$ cat src/rtl/rf_scoreboard_pkg.sv
// Shared constants, types and select decode for the register-file scoreboard.
package rf_scoreboard_pkg;

    localparam int NREGS         = 8;
    localparam int REG_SEL_W     = 3;
    localparam int CNT_W_DEFAULT = 2;

    typedef logic [REG_SEL_W-1:0] reg_sel_t;
    typedef logic [NREGS-1:0]     reg_vec_t;

    // One-hot decode of a register select, all-zero when not enabled.
    function automatic reg_vec_t sel_decode(input logic en, input reg_sel_t sel);
        reg_vec_t v;
        v = '0;
        if (en) v[sel] = 1'b1;
        return v;
    endfunction

endpackage

$ cat src/rtl/rf_scoreboard_sb_counter.sv
// Per-register pending-write counter: one increment and up to two decrements per cycle,
// clamped at both ends with flags reporting when a clamp was needed.
module sb_counter
    import rf_scoreboard_pkg::*;
#(
    parameter int CNT_W = CNT_W_DEFAULT
) (
    input  logic             clk,
    input  logic             rst_n,
    input  logic             inc,
    input  logic [1:0]       dec,
    output logic [CNT_W-1:0] count,
    output logic             underflow,
    output logic             overflow
);

    localparam int                SUM_W   = CNT_W + 2;
    localparam logic [SUM_W-1:0]  CNT_MAX = SUM_W'((1 << CNT_W) - 1);

    logic [CNT_W-1:0] count_reg, count_next;
    logic [SUM_W-1:0] total, dec_ext, diff;

    // Wider arithmetic so a net -2 or a +1 at saturation is visible before clamping.
    always_comb begin
        total      = SUM_W'(count_reg) + SUM_W'(inc);
        dec_ext    = SUM_W'(dec);
        diff       = total - dec_ext;
        underflow  = (total < dec_ext);
        overflow   = !underflow && (diff > CNT_MAX);
        count_next = diff[CNT_W-1:0];
        if (underflow) begin
            count_next = '0;
        end else if (overflow) begin
            count_next = CNT_MAX[CNT_W-1:0];
        end
    end

    always_ff @(posedge clk or negedge rst_n) begin
        if (!rst_n) begin
            count_reg <= '0;
        end else begin
            count_reg <= count_next;
        end
    end

    assign count = count_reg;

endmodule

$ cat src/rtl/rf_scoreboard.sv
// Decode-stage hazard tracker: counts in-flight writes per register and stalls issue on
// RAW hazards or when the destination's pending count would saturate.
module rf_scoreboard
    import rf_scoreboard_pkg::*;
#(
    parameter int CNT_W = CNT_W_DEFAULT
) (
    input  logic                 clk,
    input  logic                 rst_n,
    input  logic                 issue_valid,
    input  logic                 issue_rs1_en,
    input  logic [REG_SEL_W-1:0] issue_rs1,
    input  logic                 issue_rs2_en,
    input  logic [REG_SEL_W-1:0] issue_rs2,
    input  logic                 issue_rd_en,
    input  logic [REG_SEL_W-1:0] issue_rd,
    output logic                 issue_ready,
    input  logic                 wb_valid,
    input  logic [REG_SEL_W-1:0] wb_rd,
    input  logic                 cancel_valid,
    input  logic [REG_SEL_W-1:0] cancel_rd,
    output logic [NREGS-1:0]     busy_vec,
    output logic                 err
);

    localparam int               RES_W   = CNT_W + 2;
    localparam logic [RES_W-1:0] CNT_MAX = RES_W'((1 << CNT_W) - 1);

    reg_vec_t                         wb_hit, cancel_hit, inc_hit;
    reg_vec_t                         underflow_vec, overflow_vec;
    logic [NREGS-1:0][CNT_W-1:0]      count;
    logic [NREGS-1:0][RES_W-1:0]      residual;
    logic                             rs1_hazard, rs2_hazard, rd_hazard, fire;
    logic                             err_reg;

    assign wb_hit     = sel_decode(wb_valid, wb_rd);
    assign cancel_hit = sel_decode(cancel_valid, cancel_rd);
    assign fire       = issue_valid & issue_ready & issue_rd_en;
    assign inc_hit    = sel_decode(fire, issue_rd);

    generate
        for (genvar gi = 0; gi < NREGS; gi++) begin : g_reg
            logic [1:0] dec_amt;

            assign dec_amt = {1'b0, wb_hit[gi]} + {1'b0, cancel_hit[gi]};
            // Writes retiring this cycle are already visible through rf write-through.
            assign residual[gi] = (RES_W'(count[gi]) > RES_W'(dec_amt))
                                ? RES_W'(count[gi]) - RES_W'(dec_amt) : '0;

            sb_counter #(.CNT_W(CNT_W)) u_cnt (
                .clk       (clk),
                .rst_n     (rst_n),
                .inc       (inc_hit[gi]),
                .dec       (dec_amt),
                .count     (count[gi]),
                .underflow (underflow_vec[gi]),
                .overflow  (overflow_vec[gi])
            );

            assign busy_vec[gi] = |count[gi];
        end
    endgenerate

    assign rs1_hazard  = issue_rs1_en & (residual[issue_rs1] != '0);
    assign rs2_hazard  = issue_rs2_en & (residual[issue_rs2] != '0);
    assign rd_hazard   = issue_rd_en  & (residual[issue_rd] == CNT_MAX);
    assign issue_ready = !(rs1_hazard | rs2_hazard | rd_hazard);

    always_ff @(posedge clk or negedge rst_n) begin
        if (!rst_n) begin
            err_reg <= 1'b0;
        end else if (|(underflow_vec | overflow_vec)) begin
            err_reg <= 1'b1;
        end
    end

    assign err = err_reg;

endmodule

$ cat config.mk
export PLATFORM = asap7
export DESIGN_NAME = rf_scoreboard
export DESIGN_NICKNAME = d
export VERILOG_FILES = /design/src/rtl/rf_scoreboard_pkg.sv /design/src/rtl/rf_scoreboard_sb_counter.sv /design/src/rtl/rf_scoreboard.sv
export SDC_FILE = /design/constraint.sdc
export NUM_CORES = 1
export LEC_CHECK = 0
export BUFFER_PORTS_ARGS = -buffer_cell BUFx4_ASAP7_75t_R
export CELL_PAD_IN_SITES_DETAIL_PLACEMENT = 1
export CELL_PAD_IN_SITES_GLOBAL_PLACEMENT = 2
export CORE_MARGIN = 2
export CORE_UTILIZATION = 42
export CORNER = BC
export CTS_CLUSTER_DIAMETER = 50
export DETAILED_ROUTE_END_ITERATION = 12
export GPL_TIMING_DRIVEN = 0
export PLACE_DENSITY_LB_ADDON = 0.1
export RECOVER_POWER = 50
export SKIP_CTS_REPAIR_TIMING = 1
export SKIP_LAST_GASP = 1
export SYNTH_ARGS = -nofsm -noshare
export SYNTH_HDL_FRONTEND = slang
export SYNTH_SLANG_ARGS = --single-unit
$ cat constraint.sdc
# times in ps, capacitances in fF
create_clock -name clk -period 505 [get_ports clk]
set_input_delay 25.25 -clock clk [delete_from_list [all_inputs] [get_ports clk]]
set_output_delay 25.25 -clock clk [all_outputs]
set_load 10 [all_outputs]
# Word-level counts from Yosys, hierarchy flattened
# Index checks and enable logic that the tools add are counted.
[word_totals] reg_bits=17 elab_cells=152 output_inout_bits=10
[classes] eq_ne=1 order_cmp=32 add_sub_neg=32 reduce_logical=31 mux=39 n_bitwise=8
[ops] op="4-bit 2-to-1 mux" n=11
[ops] op="4-bit binary-select mux with 3-bit select" n=3
[ops] op="4-bit by 2-bit greater-than comparator with 1-bit output (second input constant)" n=8
[ops] op="4-bit by 2-bit less-than comparator with 1-bit output" n=8
[ops] op="2-bit 2-to-1 mux" n=16
[ops] op="4-bit by 2-bit subtractor with 4-bit output" n=8
[ops] op="2-bit by 1-bit adder with 3-bit output" n=8
[ops] op="8-bit 2-to-1 mux" n=3
[ops] op="2-bit by 2-bit subtractor with 3-bit output" n=8
[ops] op="3-bit by 4-bit less-than comparator with 1-bit output (second input constant)" n=5
[ops] op="1-bit by 1-bit adder with 2-bit output" n=8
[ops] op="2-bit greater-than comparator" n=8
[ops] op="2-bit OR reduction" n=8
[ops] op="1-bit logical AND" n=11
[ops] op="1-bit demux with 3-bit select" n=3
[ops] op="3-bit by 1-bit greater-or-equal comparator with 1-bit output (second input constant)" n=3
[ops] op="1-bit zero test" n=9
[ops] op="8-bit OR" n=1
[ops] op="4-bit nonzero test" n=2
[ops] op="8-bit OR reduction" n=1
[ops] op="1-bit AND" n=5
[ops] op="4-bit by 2-bit equality test with 1-bit output (second input constant)" n=1
[ops] op="1-bit 2-to-1 mux" n=3
[ops] op="1-bit OR" n=2

# Depth between registers and ports, before layout
# Gate-level depths: netlist (run 1).
[depth] word_depth=24 mapped_depth=13 depth_no_buf=10

# Modules after synthesis
# A second synthesis (run 1) with hierarchy kept.
[unflattened] cells_unflattened=346 area_unflattened_um2=39.366
[modules_own_cells] mod="sb_counter" instances=8 cells_per_inst=20 area_per_inst_um2=2.581 seq_area_each_um2=0.758
[modules_own_cells] mod="rf_scoreboard" instances=1 cells_per_inst=186 area_per_inst_um2=18.721 seq_area_each_um2=0.379

# Worst setup path after synthesis (run 1)
# OpenSTA, ideal clock, no wires.
[synth_path] path_kind="reg-to-reg" from="register g_reg[4].u_cnt.count_reg[0]" to="register err_reg (netlist: err)" period_less_slack_ps=289.7 required_ps=499.7 t_arrival_ps=284.4 path_stages_with_launch=13 slack_ps=215.3 setup_time_ps=5.3 path_buffers=3 path_cell_list="DFFASRHQNx1 > BUFx2 > AND5x1 > OA21x2 > OA31x2 > AO32x1 > BUFx6f > OA22x2 > BUFx6f > AND5x1 > AO211x2 > AND5x2 > NAND2x2"
[synth_via] elab_chain_len=18
[synth_rtl] element="start: declaration" line="rf_scoreboard_sb_counter.sv:20" text="logic [CNT_W-1:0] count_reg, count_next;"
[synth_rtl] element="start signal: assignment" line="rf_scoreboard_sb_counter.sv:42" text="count_reg <= count_next;"
[synth_rtl] element="2-bit by 2-bit subtractor with 3-bit output or 2-bit greater-than comparator (tied branches)" line="rf_scoreboard.sv:48, rf_scoreboard.sv:47"
[synth_rtl] element="4-bit 2-to-1 mux" line="rf_scoreboard.sv:48" text="? RES_W'(count[gi]) - RES_W'(dec_amt) : '0;"
[synth_rtl] element="4-bit binary-select mux with 3-bit select (on tied branches)" line="rf_scoreboard.sv:64, rf_scoreboard.sv:65"
[synth_rtl] element="4-bit 2-to-1 mux (on tied branches)" line="rf_scoreboard.sv:64, rf_scoreboard.sv:65"
[synth_rtl] element="4-bit nonzero test (on tied branches)" line="rf_scoreboard.sv:64, rf_scoreboard.sv:65"
[synth_rtl] element="1-bit AND (on tied branches)" line="rf_scoreboard.sv:64, rf_scoreboard.sv:65"
[synth_rtl] element="1-bit OR (2 in a row)" line="rf_scoreboard.sv:67" text="assign issue_ready = !(rs1_hazard | rs2_hazard | rd_hazard);"
[synth_rtl] element="1-bit zero test" line="rf_scoreboard.sv:67"
[synth_rtl] element="1-bit AND (2 in a row)" line="rf_scoreboard.sv:38" text="assign fire = issue_valid & issue_ready & issue_rd_en;"
[synth_rtl] element="8-bit 2-to-1 mux" line="rf_scoreboard_pkg.sv:15" text="if (en) v[sel] = 1'b1;"
[synth_rtl] element="2-bit by 1-bit adder with 3-bit output" line="rf_scoreboard_sb_counter.sv:25" text="total = SUM_W'(count_reg) + SUM_W'(inc);"
[synth_rtl] element="4-bit by 2-bit subtractor with 4-bit output or 4-bit by 2-bit less-than comparator with 1-bit output (tied branches)" line="rf_scoreboard_sb_counter.sv:27, rf_scoreboard_sb_counter.sv:28"
[synth_rtl] element="4-bit by 2-bit greater-than comparator with 1-bit output or 1-bit zero test (tied branches)" line="rf_scoreboard_sb_counter.sv:29" text="overflow = !underflow && (diff > CNT_MAX);"
[synth_rtl] element="1-bit logical AND" line="rf_scoreboard_sb_counter.sv:29"
[synth_rtl] element="8-bit OR *" line="rf_scoreboard.sv:72" text="end else if (|(underflow_vec | overflow_vec)) begin"
[synth_rtl] element="8-bit OR reduction *" line="rf_scoreboard.sv:72"
[synth_rtl] element="end signal: assignment" line="rf_scoreboard.sv:71" text="err_reg <= 1'b0;"
[synth_rtl] element="end signal: assignment" line="rf_scoreboard.sv:73" text="err_reg <= 1'b1;"
[synth_rtl] element="end: declaration" line="rf_scoreboard.sv:34" text="logic err_reg;"
# Every way passes the cells marked *; elsewhere a longest branch is shown, timed or not. The select of a mux whose other input is x is not followed.
# A chain may end at the register's enable or synchronous reset.

# Final worst setup path (run 1)
[layout_path] from="register g_reg[4].u_cnt.count_reg[0]" to="output port issue_ready"
[layout_via] elab_chain_len=9
[layout_rtl] element="2-bit by 2-bit subtractor with 3-bit output or 2-bit greater-than comparator (tied branches)" line="rf_scoreboard.sv:48, rf_scoreboard.sv:47"
[layout_rtl] element="4-bit 2-to-1 mux *" line="rf_scoreboard.sv:48"
[layout_rtl] element="4-bit binary-select mux with 3-bit select (on tied branches)" line="rf_scoreboard.sv:64, rf_scoreboard.sv:65"
[layout_rtl] element="4-bit 2-to-1 mux (on tied branches)" line="rf_scoreboard.sv:64, rf_scoreboard.sv:65"
[layout_rtl] element="4-bit nonzero test (on tied branches)" line="rf_scoreboard.sv:64, rf_scoreboard.sv:65"
[layout_rtl] element="1-bit AND (on tied branches)" line="rf_scoreboard.sv:64, rf_scoreboard.sv:65"
[layout_rtl] element="1-bit OR" line="rf_scoreboard.sv:67"
[layout_rtl] element="1-bit OR *" line="rf_scoreboard.sv:67"
[layout_rtl] element="1-bit zero test *" line="rf_scoreboard.sv:67"
[layout_rtl] element="end: declaration" line="rf_scoreboard.sv:17" text="output logic issue_ready,"
# Marks and branches as above.

==> parameters.txt, run 1 <==
Parameter                              Value

Power and ir drop
  Total power ... between 0.4 and 0.5 mW
  Worst IR drop on VDD ... 2.71 mV
  Power density over the cells ... about 10000 nW/um2
  Reported leakage power ... 28.3 nW

Hold path
  Classification of the worst-slack hold path ... in2async

Worst setup path
  Worst Setup Path Type ... reg2out
  FF-to-FF setup slack ... slightly below 200 ps
  Buf+Inv Stages, Crit Path ... 4
  CP Data Arrival Time ... 295 ps
  Critical path peak fanout ... 10
  Worst-path cell with the longest stage delay ... DFFASRHQNx1_ASAP7_75t_R
  Critical path capture point type ... primary output
  Cell chain of the critical path ... BUFx2 -> AND5x1 -> OA21x2 -> OA31x2 -> AO32x1 -> BUFx6f -> OA22x2 -> BUFx6f -> AND3x1 -> BUFx4
  Required time of the worst setup path ... roughly 480 ps
  Largest stage delay on the critical path ... roughly 43 ps
  Startpoint kind of the worst setup timing path ... flop
  Family with the most delay on the worst path ... buffers and inverters
  Crit-path most repeated cell ... BUFx6f_ASAP7_75t_R

Drt
  Number of antenna-violating nets in the routed design ... 0
  Number of vias after detailed routing ... 3217
  Number of violations reported at the end of detailed-routing iteration 0 ... between 100 and 150
  Post-DR vias/cell ... roughly 7.2
  Routed wirelength normalized by instance count ... ~2.3 um
  TritonRoute pass-1 iters ... 2
  Total routed wirelength ... roughly 1 mm
  Total DRC errors in the routed layout ... 0

Status
  Run status ... complete, no violations

Finish
  Share of final-layout standard cells stronger than drive strength 1 ... 0.436
  Core utilization of the finished layout ... 0.501
  Final net count ... 398
  Count of inserted antenna diode cells ... 0
  Post-route cell area ... 45.5 um2
  Number of flip-flops in the largest register ... 16
  Area growth from synthesis to layout ... 14.9%

Placed design
  Gpl congestion ... 0.598
  Post-place setup slack ... 190 ps
  Total placed instance area ... roughly 45 um2
  Number of input and output port buffers inserted ... 29
  Post-detailed-placement half-perimeter wirelength ... a little over 800 um

Clock network
  CTS tree ... built
  Number of sinks handled by clock tree synthesis ... 17
  Number of buffers between clock root and the deepest sink ... 2
  H-tree lvl count ... 1
  Clk Latency, worst-skew pair ... roughly 36 ps
  Clock input transition at the sequential cells of the worst setup and hold paths ... between 20 and 30 ps
  Clock root cell ... BUFx2_ASAP7_75t_R
  Inserted Clock Buffers ... 3

Logic synthesis
  Distinct cell type count of the synthesized netlist ... 42
  Leading post-synthesis cells by cell area ... DFFASRHQNx1_ASAP7_75t_R, XNOR2x2_ASAP7_75t_R, OA221x2_ASAP7_75t_R
  Number of flip-flops and latches in the synthesized netlist ... 17
  Leading area contributor after synthesis ... DFFASRHQNx1_ASAP7_75t_R
  Area of the mapped netlist ... 39.6 um2
  Synth warn ... 1
  Area share of the leading cell type in the synthesized netlist ... 0.163
  Number of standard cells after synthesis ... between 300 and 400
  Sequential area share after synthesis ... 0.163
  Mean area per synthesized cell ... 0.122 um2

Floorplan
  I/O Pins ... 33
  Floorplan die height ... about 14 um
  Chip width ... 13.7 um
  Die area ... approximately 190 um2
  Initial cell density of the core ... 0.436
  Placement row count ... 35
  Core area ... between 90 and 100 um2

Timing
  Share of the clock period used by the worst path after layout ... 0.633
  Setup Viol. Count Final ... 0
  Number of pins with negative max-slew slack in the final report ... 0
  Final worst setup slack ... between 150 and 200 ps
  Max-slew headroom at the worst pin ... 0.812
  Post-Route Skew ... between 3 and 4 ps
  Shortest clock period the worst path allows after layout ... 320 ps
  Total negative slack for setup checks ... 0 ps
  Number of failing hold endpoints at the final stage ... 0
  Measured slew at the worst slew-check pin ... between 60 and 70 ps
  Unrepaired setup endpoints after global routing ... no
  Fmax achieved ... around 3100 MHz

GRT
  Global-route wire length before repair ... between 1.5 and 2 mm
  Via count of the first global-routing pass ... 3032
  Total global-route track usage ... 0.0626
  Largest net degree at the start of global routing ... 18
  Total overflow reported by the global router ... 0

Job
  Reported max-cap violation count ... 0
[synth_stat cells (all sizes together)]
master and instances:
AO31 8, OA221 12, OA22 2, INV 50, AND3 28, DFFASRHQN 17, TIEHI 1, AO221 2
OA211 2, OAI21 2, OR4 7, OR5 3, AO22 1, AND5 12, AO21 16, AO211 5
NAND2 20, NAND3 1, OAI22 1, OR2 7, XNOR2 20, OR3 6, BUF 18, AO32 9
AND2 15, AO33 1, NOR2 10, OA21 22, AND4 20, NOR3 1, OA31 2, XOR2 3
[cell type report]
cell class	instances	area, um2
plain buffers	18	1.71
repair buffers	30	2.86
clock buffers	4	0.292
inverters	50	2.25
fillers	662	45.3
tie cells	17	0.744
well taps	70	2.04
multi-input cells	238	29.2
flip-flops and latches	17	6.44
[kinds of logic after synthesis]
kind of cell,synth area share
xor+xnor,0.0931
buf+inv,0.0997
flops,0.163
simple gates,0.329
compound gates,0.314
other cells,0.00110
[per-layer routing]
| metal | part of all wire | routed length (um) | vias to the layer above | GRT usage |
|---|---|---|---|---|
| M7 | 0 | 0 | - | 0 |
| M6 | 0 | 0 | 0 | 0 |
| M5 | 0.032 | 32 | 0 | 0.0162 |
| M4 | 0.044 | 44 | 32 | 0.0122 |
| M3 | 0.53 | 531 | 103 | 0.137 |
| M2 | 0.40 | 397 | 1807 | 0.134 |
| M1 | - | - | 1275 | - |
[path summary, 6_finish.rpt]
path,end,depth (start not counted),from
min reg2reg,g_reg[4].u_cnt.count[1]$_DFF_PN0_,2,g_reg[4].u_cnt.count[1]$_DFF_PN0_
min,g_reg[4].u_cnt.count[0]$_DFF_PN0_,2,rst_n
min in group clk,g_reg[0].u_cnt.count[1]$_DFF_PN0_,4,cancel_valid
max reg2reg,err$_DFFE_PN0P_,12,g_reg[4].u_cnt.count[0]$_DFF_PN0_
max,issue_ready,10,g_reg[4].u_cnt.count[0]$_DFF_PN0_
max in group asynchronous,g_reg[7].u_cnt.count[1]$_DFF_PN0_,2,rst_n
[stage by stage]
stage / hold slack (ps) / instances
2_1_floorplan: 8.35 / 340
3_3_place_gp: 33.9 / 439
3_5_place_dp: 33.9 / 439
4_1_cts: -9.36 / 443
5_1_grt: 4.71 / 444
6_report: 2.82 / 444
[power breakdown]
group	leakage, nW	internal (mW)	total (mW)	switching (mW)
combinational	26.1	0.158	0.326	0.168
sequential	2.07	0.0867	0.121	0.0339
clock	0.174	0.0106	0.0303	0.0197
total	28.3	0.256	0.477	0.221
[placed cells by master (no fill, tap or decap), types with 2 or more instances in the layout]
cell type	Yosys	final
DFFASRHQNx1_ASAP7_75t_R	17	17
XOR2x2_ASAP7_75t_R	3	3
AO32x1_ASAP7_75t_R	9	9
OR5x1_ASAP7_75t_R	3	3
OR3x1_ASAP7_75t_R	6	6
OA211x2_ASAP7_75t_R	2	2
NAND2x1_ASAP7_75t_R	19	19
INVx2_ASAP7_75t_R	2	2
OA31x2_ASAP7_75t_R	2	2
AND5x1_ASAP7_75t_R	9	9
AO31x2_ASAP7_75t_R	8	8
AND4x2_ASAP7_75t_R	3	3
OR4x1_ASAP7_75t_R	7	7
OA221x2_ASAP7_75t_R	12	12
NOR2x1_ASAP7_75t_R	9	9
AO211x2_ASAP7_75t_R	5	5
AO21x1_ASAP7_75t_R	16	16
AND3x1_ASAP7_75t_R	27	27
INVx1_ASAP7_75t_R	47	47
AND4x1_ASAP7_75t_R	17	17
OA22x2_ASAP7_75t_R	2	2
AND2x2_ASAP7_75t_R	15	15
OA21x2_ASAP7_75t_R	22	22
OR2x2_ASAP7_75t_R	7	7
BUFx3_ASAP7_75t_R	4	4
TIEHIx1_ASAP7_75t_R	1	17
BUFx2_ASAP7_75t_R	9	20
OAI21x1_ASAP7_75t_R	2	2
AND5x2_ASAP7_75t_R	3	3
AO221x1_ASAP7_75t_R	2	2
BUFx6f_ASAP7_75t_R	4	4
BUFx4_ASAP7_75t_R	0	23
XNOR2x2_ASAP7_75t_R	20	20
No activity file was read; power rests on OpenSTA's default activity.
==> run 2, diff against run 1 <==
--- a/config.mk
+++ b/config.mk
@@ -9,7 +9,7 @@
 export CELL_PAD_IN_SITES_DETAIL_PLACEMENT = 1
 export CELL_PAD_IN_SITES_GLOBAL_PLACEMENT = 2
 export CORE_MARGIN = 2
-export CORE_UTILIZATION = 42
+export CORE_UTILIZATION = 39
 export CORNER = BC
 export CTS_CLUSTER_DIAMETER = 50
 export DETAILED_ROUTE_END_ITERATION = 12
==> constraint.sdc (replaced) <==
# times in ps, capacitances in fF
create_clock -name clk -period 330 [get_ports clk]
set_input_delay 16.5 -clock clk [delete_from_list [all_inputs] [get_ports clk]]
set_output_delay 16.5 -clock clk [all_outputs]
set_load 10 [all_outputs]
==> parameters.txt, run 2 (synthesis gave the netlist of run 1 again) <==
Parameter                              Value

Power and ir drop
  Reported leakage power ... around 28 nW
  Worst IR drop on VDD ... 4.56 mV
  Total power ... around 0.73 mW
  Power density over the cells ... roughly 16000 nW/um2

Timing
  Shortest clock period the worst path allows after layout ... just over 300 ps
  Max-slew headroom at the worst pin ... 0.805
  Post-Route Skew ... 2.45 ps
  Total negative slack for setup checks ... 0 ps
  Number of pins with negative max-slew slack in the final report ... 0
  Unrepaired setup endpoints after global routing ... no
  Measured slew at the worst slew-check pin ... about 62 ps
  Share of the clock period used by the worst path after layout ... 0.940
  Fmax achieved ... 3220 MHz
  Setup Viol. Count Final ... 0
  Number of failing hold endpoints at the final stage ... 0

Finish
  Final net count ... approximately 400
  Post-route cell area ... 45.7 um2
  Share of final-layout standard cells stronger than drive strength 1 ... 0.437
  Core utilization of the finished layout ... 0.470
  Most frequent standard cell in the layout excluding fill and tap cells ... INVx1_ASAP7_75t_R
  Number of flip-flops in the largest register ... 16
  Commonest cells after routing, fill and taps aside ... INVx1_ASAP7_75t_R, AND3x1_ASAP7_75t_R, BUFx4_ASAP7_75t_R
  Area growth from synthesis to layout ... 15.3%
  Count of inserted antenna diode cells ... 0

Worst setup path
  CP endpoint ... err$_DFFE_PN0P_
  FF-to-FF setup slack ... about 20 ps
  Cell chain of the critical path ... BUFx2 -> AND5x1 -> OA21x2 -> OA31x2 -> AO32x1 -> BUFx6f -> OA22x2 -> BUFx6f -> AND5x1 -> AO211x2 -> AND5x2 -> NAND2x2
  CP Data Arrival Time ... around 350 ps
  Critical path peak fanout ... 10
  Worst-path cell with the longest stage delay ... DFFASRHQNx1_ASAP7_75t_R
  Critical path capture point type ... flop
  Largest stage delay on the critical path ... roughly 42 ps
  Worst Setup Path Type ... reg2reg
  Reg-to-reg endpoint ... err$_DFFE_PN0P_
  Startpoint kind of the worst setup timing path ... flop
  R2R depth ... 12
  Required time of the worst setup path ... 365 ps
  Critical register-to-register path startpoint ... g_reg[4].u_cnt.count[0]$_DFF_PN0_
  Crit path launch ... g_reg[4].u_cnt.count[0]$_DFF_PN0_

Clock network
  Clk Latency, worst-skew pair ... 35 ps
  CTS tree ... built
  Inserted Clock Buffers ... 3
  Number of sinks handled by clock tree synthesis ... 17
  Clock root cell ... BUFx2_ASAP7_75t_R
  Clock input transition at the sequential cells of the worst setup and hold paths ... 26 ps
  Number of buffers between clock root and the deepest sink ... 2
  H-tree lvl count ... 1

Floorplan
  Floorplan die height ... roughly 14 um
  Chip width ... 14.1 um
  Initial cell density of the core ... 0.408
  Placement row count ... 36
  Core area ... roughly 100 um2
  Die area ... a little under 200 um2
  I/O Pins ... 33

GRT
  Global-route wire length before repair ... 1.58 mm
  Largest net degree at the start of global routing ... 18
  Via count of the first global-routing pass ... between 3000 and 4000
  Total overflow reported by the global router ... 0
  Total global-route track usage ... 0.0620

Status
  Run status ... complete, no violations

Placed design
  Post-detailed-placement half-perimeter wirelength ... approximately 840 um
  Gpl congestion ... approximately 0.62
  Number of input and output port buffers inserted ... 29
  Total placed instance area ... 45.4 um2

Drt
  Total routed wirelength ... 1.04 mm
  Routed wirelength normalized by instance count ... approximately 2.3 um
  Post-DR vias/cell ... around 7.3
  Number of antenna-violating nets in the routed design ... 0
  TritonRoute pass-1 iters ... 3
  Number of vias after detailed routing ... about 3300
  Number of violations reported at the end of detailed-routing iteration 0 ... just under 80
  Total DRC errors in the routed layout ... 0

Hold path
  Classification of the worst-slack hold path ... in2async

Job
  Reported max-cap violation count ... 0
[run 2: layout make-up]
| cell class | count | area [um2] |
|---|---|---|
| fillers | 706 | 51.4 |
| multi-input cells | 238 | 29.2 |
| flip-flops and latches | 17 | 6.44 |
| repair buffers | 31 | 2.96 |
| inverters | 50 | 2.25 |
| well taps | 72 | 2.10 |
| plain buffers | 18 | 1.71 |
| tie cells | 17 | 0.744 |
| clock buffers | 4 | 0.292 |
[run 2: worst min path at each step]
stage | end | slack (ps)
final | g_reg[7].u_cnt.count[0]$_DFF_PN0_ | 12
after global routing | g_reg[7].u_cnt.count[0]$_DFF_PN0_ | 11
after CTS | g_reg[7].u_cnt.count[0]$_DFF_PN0_ | -19
after detailed placement | g_reg[7].u_cnt.count[1]$_DFF_PN0_ | 25
after global placement | g_reg[7].u_cnt.count[1]$_DFF_PN0_ | 25
after floorplan | err$_DFFE_PN0P_ | -0.4
[run 2: critical path, delay by kind of cell, from the launching register on]
family	cells	cell delay, ps
AND/OR/NAND/NOR	4	103
AO/OA/AOI/OAI	5	102
buffers and inverters	3	57
flip-flops	1	42
[run 2: where the power goes]
group / switching [mW] / internal (mW)
sequential: 0.0523 / 0.133
clock: 0.0291 / 0.0163
combinational: 0.256 / 0.243
total: 0.337 / 0.392
[run 2: per-stage QoR]
step | setup WS [ps] | std cells | hold slack (ps)
floorplan | 40.3 | 340 | -0.403
global placement | 22.2 | 441 | 25.3
detailed placement | 22.5 | 441 | 25.2
CTS | 20.9 | 445 | -18.6
global route | 12.2 | 447 | 11.5
finish | 19.6 | 447 | 12.3
[run 2: routing by layer]
metal  wire (um)  track usage  up-vias  part of all wire
M4            63       0.0118       24             0.061
M3           534        0.134      110              0.51
M6             0            0        0                 0
M7             0            0        -                 0
M2           404        0.137     1849              0.39
M1             -            -     1277                 -
M5            34       0.0154        0             0.033
==> run 3, diff against run 2 <==
--- a/config.mk
+++ b/config.mk
@@ -9,7 +9,7 @@
 export CELL_PAD_IN_SITES_DETAIL_PLACEMENT = 1
 export CELL_PAD_IN_SITES_GLOBAL_PLACEMENT = 2
 export CORE_MARGIN = 2
-export CORE_UTILIZATION = 39
+export CORE_UTILIZATION = 30
 export CORNER = BC
 export CTS_CLUSTER_DIAMETER = 50
 export DETAILED_ROUTE_END_ITERATION = 12
==> parameters.txt, run 3 (synthesis gave the netlist of run 1 again) <==
Parameter                              Value

Timing
  Measured slew at the worst slew-check pin ... 61.4 ps
  Total negative slack for setup checks ... 0 ps
  Number of failing hold endpoints at the final stage ... 0
  Shortest clock period the worst path allows after layout ... ~310 ps
  Share of the clock period used by the worst path after layout ... 0.949
  Setup Viol. Count Final ... 0
  Max-slew headroom at the worst pin ... 0.808
  Fmax achieved ... 3190 MHz
  Number of pins with negative max-slew slack in the final report ... 0
  Post-Route Skew ... 1.59 ps
  Unrepaired setup endpoints after global routing ... no

Finish
  Number of flip-flops in the largest register ... 16
  Area growth from synthesis to layout ... 16.3%
  Number of standard cells in the layout, taps in and fillers out ... about 460
  Most frequent standard cell in the layout excluding fill and tap cells ... INVx1_ASAP7_75t_R
  Final net count ... 399
  Commonest cells after routing, fill and taps aside ... INVx1_ASAP7_75t_R, BUFx4_ASAP7_75t_R, AND3x1_ASAP7_75t_R
  Count of inserted antenna diode cells ... 0
  Share of final-layout standard cells stronger than drive strength 1 ... 0.437

Placed design
  Placed cells ... 451
  Gpl congestion ... roughly 0.57
  Number of input and output port buffers inserted ... 29
  Post-detailed-placement half-perimeter wirelength ... between 800 and 900 um

Status
  Run status ... complete, no violations

Worst setup path
  Critical path capture point type ... primary output
  Startpoint kind of the worst setup timing path ... flop
  Worst Setup Path Type ... reg2out
  Critical path peak fanout ... 10
  FF-to-FF setup slack ... 19 ps
  CP Data Arrival Time ... ~300 ps
  Required time of the worst setup path ... 314 ps

GRT
  Global-route wire length before repair ... 1.67 mm
  Via count of the first global-routing pass ... slightly above 3000
  M2 global-route usage ... 0.118
  Largest net degree at the start of global routing ... 18
  Total global-route track usage ... 0.0549
  Total overflow reported by the global router ... 0
  Layer with the highest usage after global routing ... M2
  Grt M3 use ... 0.118
  Global routing usage on M4 ... 0.0107

Power and ir drop
  Power density over the cells ... roughly 16000 nW/um2
  Total power ... 0.744 mW
  Reported leakage power ... 28.6 nW
  Worst IR drop on VDD ... 2.61 mV

Drt
  Total DRC errors in the routed layout ... 0
  Total routed wirelength ... 1.10 mm
  Number of violations reported at the end of detailed-routing iteration 0 ... 62
  Number of vias after detailed routing ... around 3300
  Routed wirelength normalized by instance count ... approximately 2.4 um
  Number of antenna-violating nets in the routed design ... 0
  TritonRoute pass-1 iters ... 2
  Post-DR vias/cell ... 7.15

Floorplan
  Die area ... approximately 240 um2
  Initial cell density of the core ... 0.314
  Chip width ... approximately 15 um
  Core area ... 126 um2
  Floorplan die height ... 15.5 um
  Placement row count ... 41
  I/O Pins ... 33

Clock network
  Number of sinks handled by clock tree synthesis ... 17
  Clock input transition at the sequential cells of the worst setup and hold paths ... roughly 18 ps
  Clock root cell ... BUFx4_ASAP7_75t_R
  Inserted Clock Buffers ... 3
  Clk Latency, worst-skew pair ... ~40 ps
  Number of buffers between clock root and the deepest sink ... 2
  H-tree lvl count ... 1
  CTS tree ... built

Hold path
  Classification of the worst-slack hold path ... in2async

Job
  Reported max-cap violation count ... 0
[run 3: changes by cell type in the layout (fill, tap and decap cells not counted)]
cell	delta
BUFx2_ASAP7_75t_R	-4
BUFx4_ASAP7_75t_R	+4
[run 3: stage by stage]
stage                     hold WS, ps   util  worst slack (ps)  instance area, um2
after global placement           24.8  0.362              21.2                45.7
after CTS                       -21.0  0.365              15.5                46.0
after floorplan                -0.403      -              40.3                40.3
after global routing             9.08  0.365              8.39                46.1
final                            8.68  0.365              16.7                46.1
after detailed placement         24.9  0.362              21.0                45.7
[run 3: critical path, stage by stage (launching register included)]
cell and delay [ps]:
DFFASRHQNx1_ASAP7_75t_R 40, BUFx2_ASAP7_75t_R 25, AND5x1_ASAP7_75t_R 32, OA21x2_ASAP7_75t_R 18, OA31x2_ASAP7_75t_R 20, AO32x1_ASAP7_75t_R 20
BUFx6f_ASAP7_75t_R 17, OA22x2_ASAP7_75t_R 20, BUFx6f_ASAP7_75t_R 16, AND3x1_ASAP7_75t_R 18, BUFx4_ASAP7_75t_R 25
[run 3: power by group]
part	leakage (nW)	switching [mW]	internal (mW)	total [mW]
logic	26.2	0.258	0.244	0.501
registers	2.07	0.0530	0.133	0.186
clock network	0.272	0.0309	0.0258	0.0568
total	28.6	0.342	0.403	0.744
[run 3: cell type report]
class                   count  area, um2
repair buffers             31       2.99
inverters                  50       2.25
tie cells                  17      0.744
plain buffers              18       1.71
fillers                   806       80.1
well taps                  82       2.39
flip-flops and latches     17       6.44
multi-input cells         238       29.2
clock buffers               4      0.379
[run 3: worst paths after layout]
check | from | to | cells past startpoint
max | g_reg[4].u_cnt.count[0]$_DFF_PN0_ | issue_ready | 10
min | rst_n | g_reg[7].u_cnt.count[0]$_DFF_PN0_ | 3
max reg2reg | g_reg[4].u_cnt.count[0]$_DFF_PN0_ | err$_DFFE_PN0P_ | 12
min reg2reg | g_reg[4].u_cnt.count[0]$_DFF_PN0_ | g_reg[4].u_cnt.count[1]$_DFF_PN0_ | 2
max in group asynchronous | rst_n | g_reg[4].u_cnt.count[0]$_DFF_PN0_ | 3
min in group clk | cancel_valid | g_reg[0].u_cnt.count[1]$_DFF_PN0_ | 4
[run 3: layer usage]
metal / vias to the layer above / wire (um)
M1: 1277 / -
M2: 1875 / 455
M3: 87 / 561
M4: 28 / 42
M5: 0 / 44
M6: 0 / 0
M7: - / 0
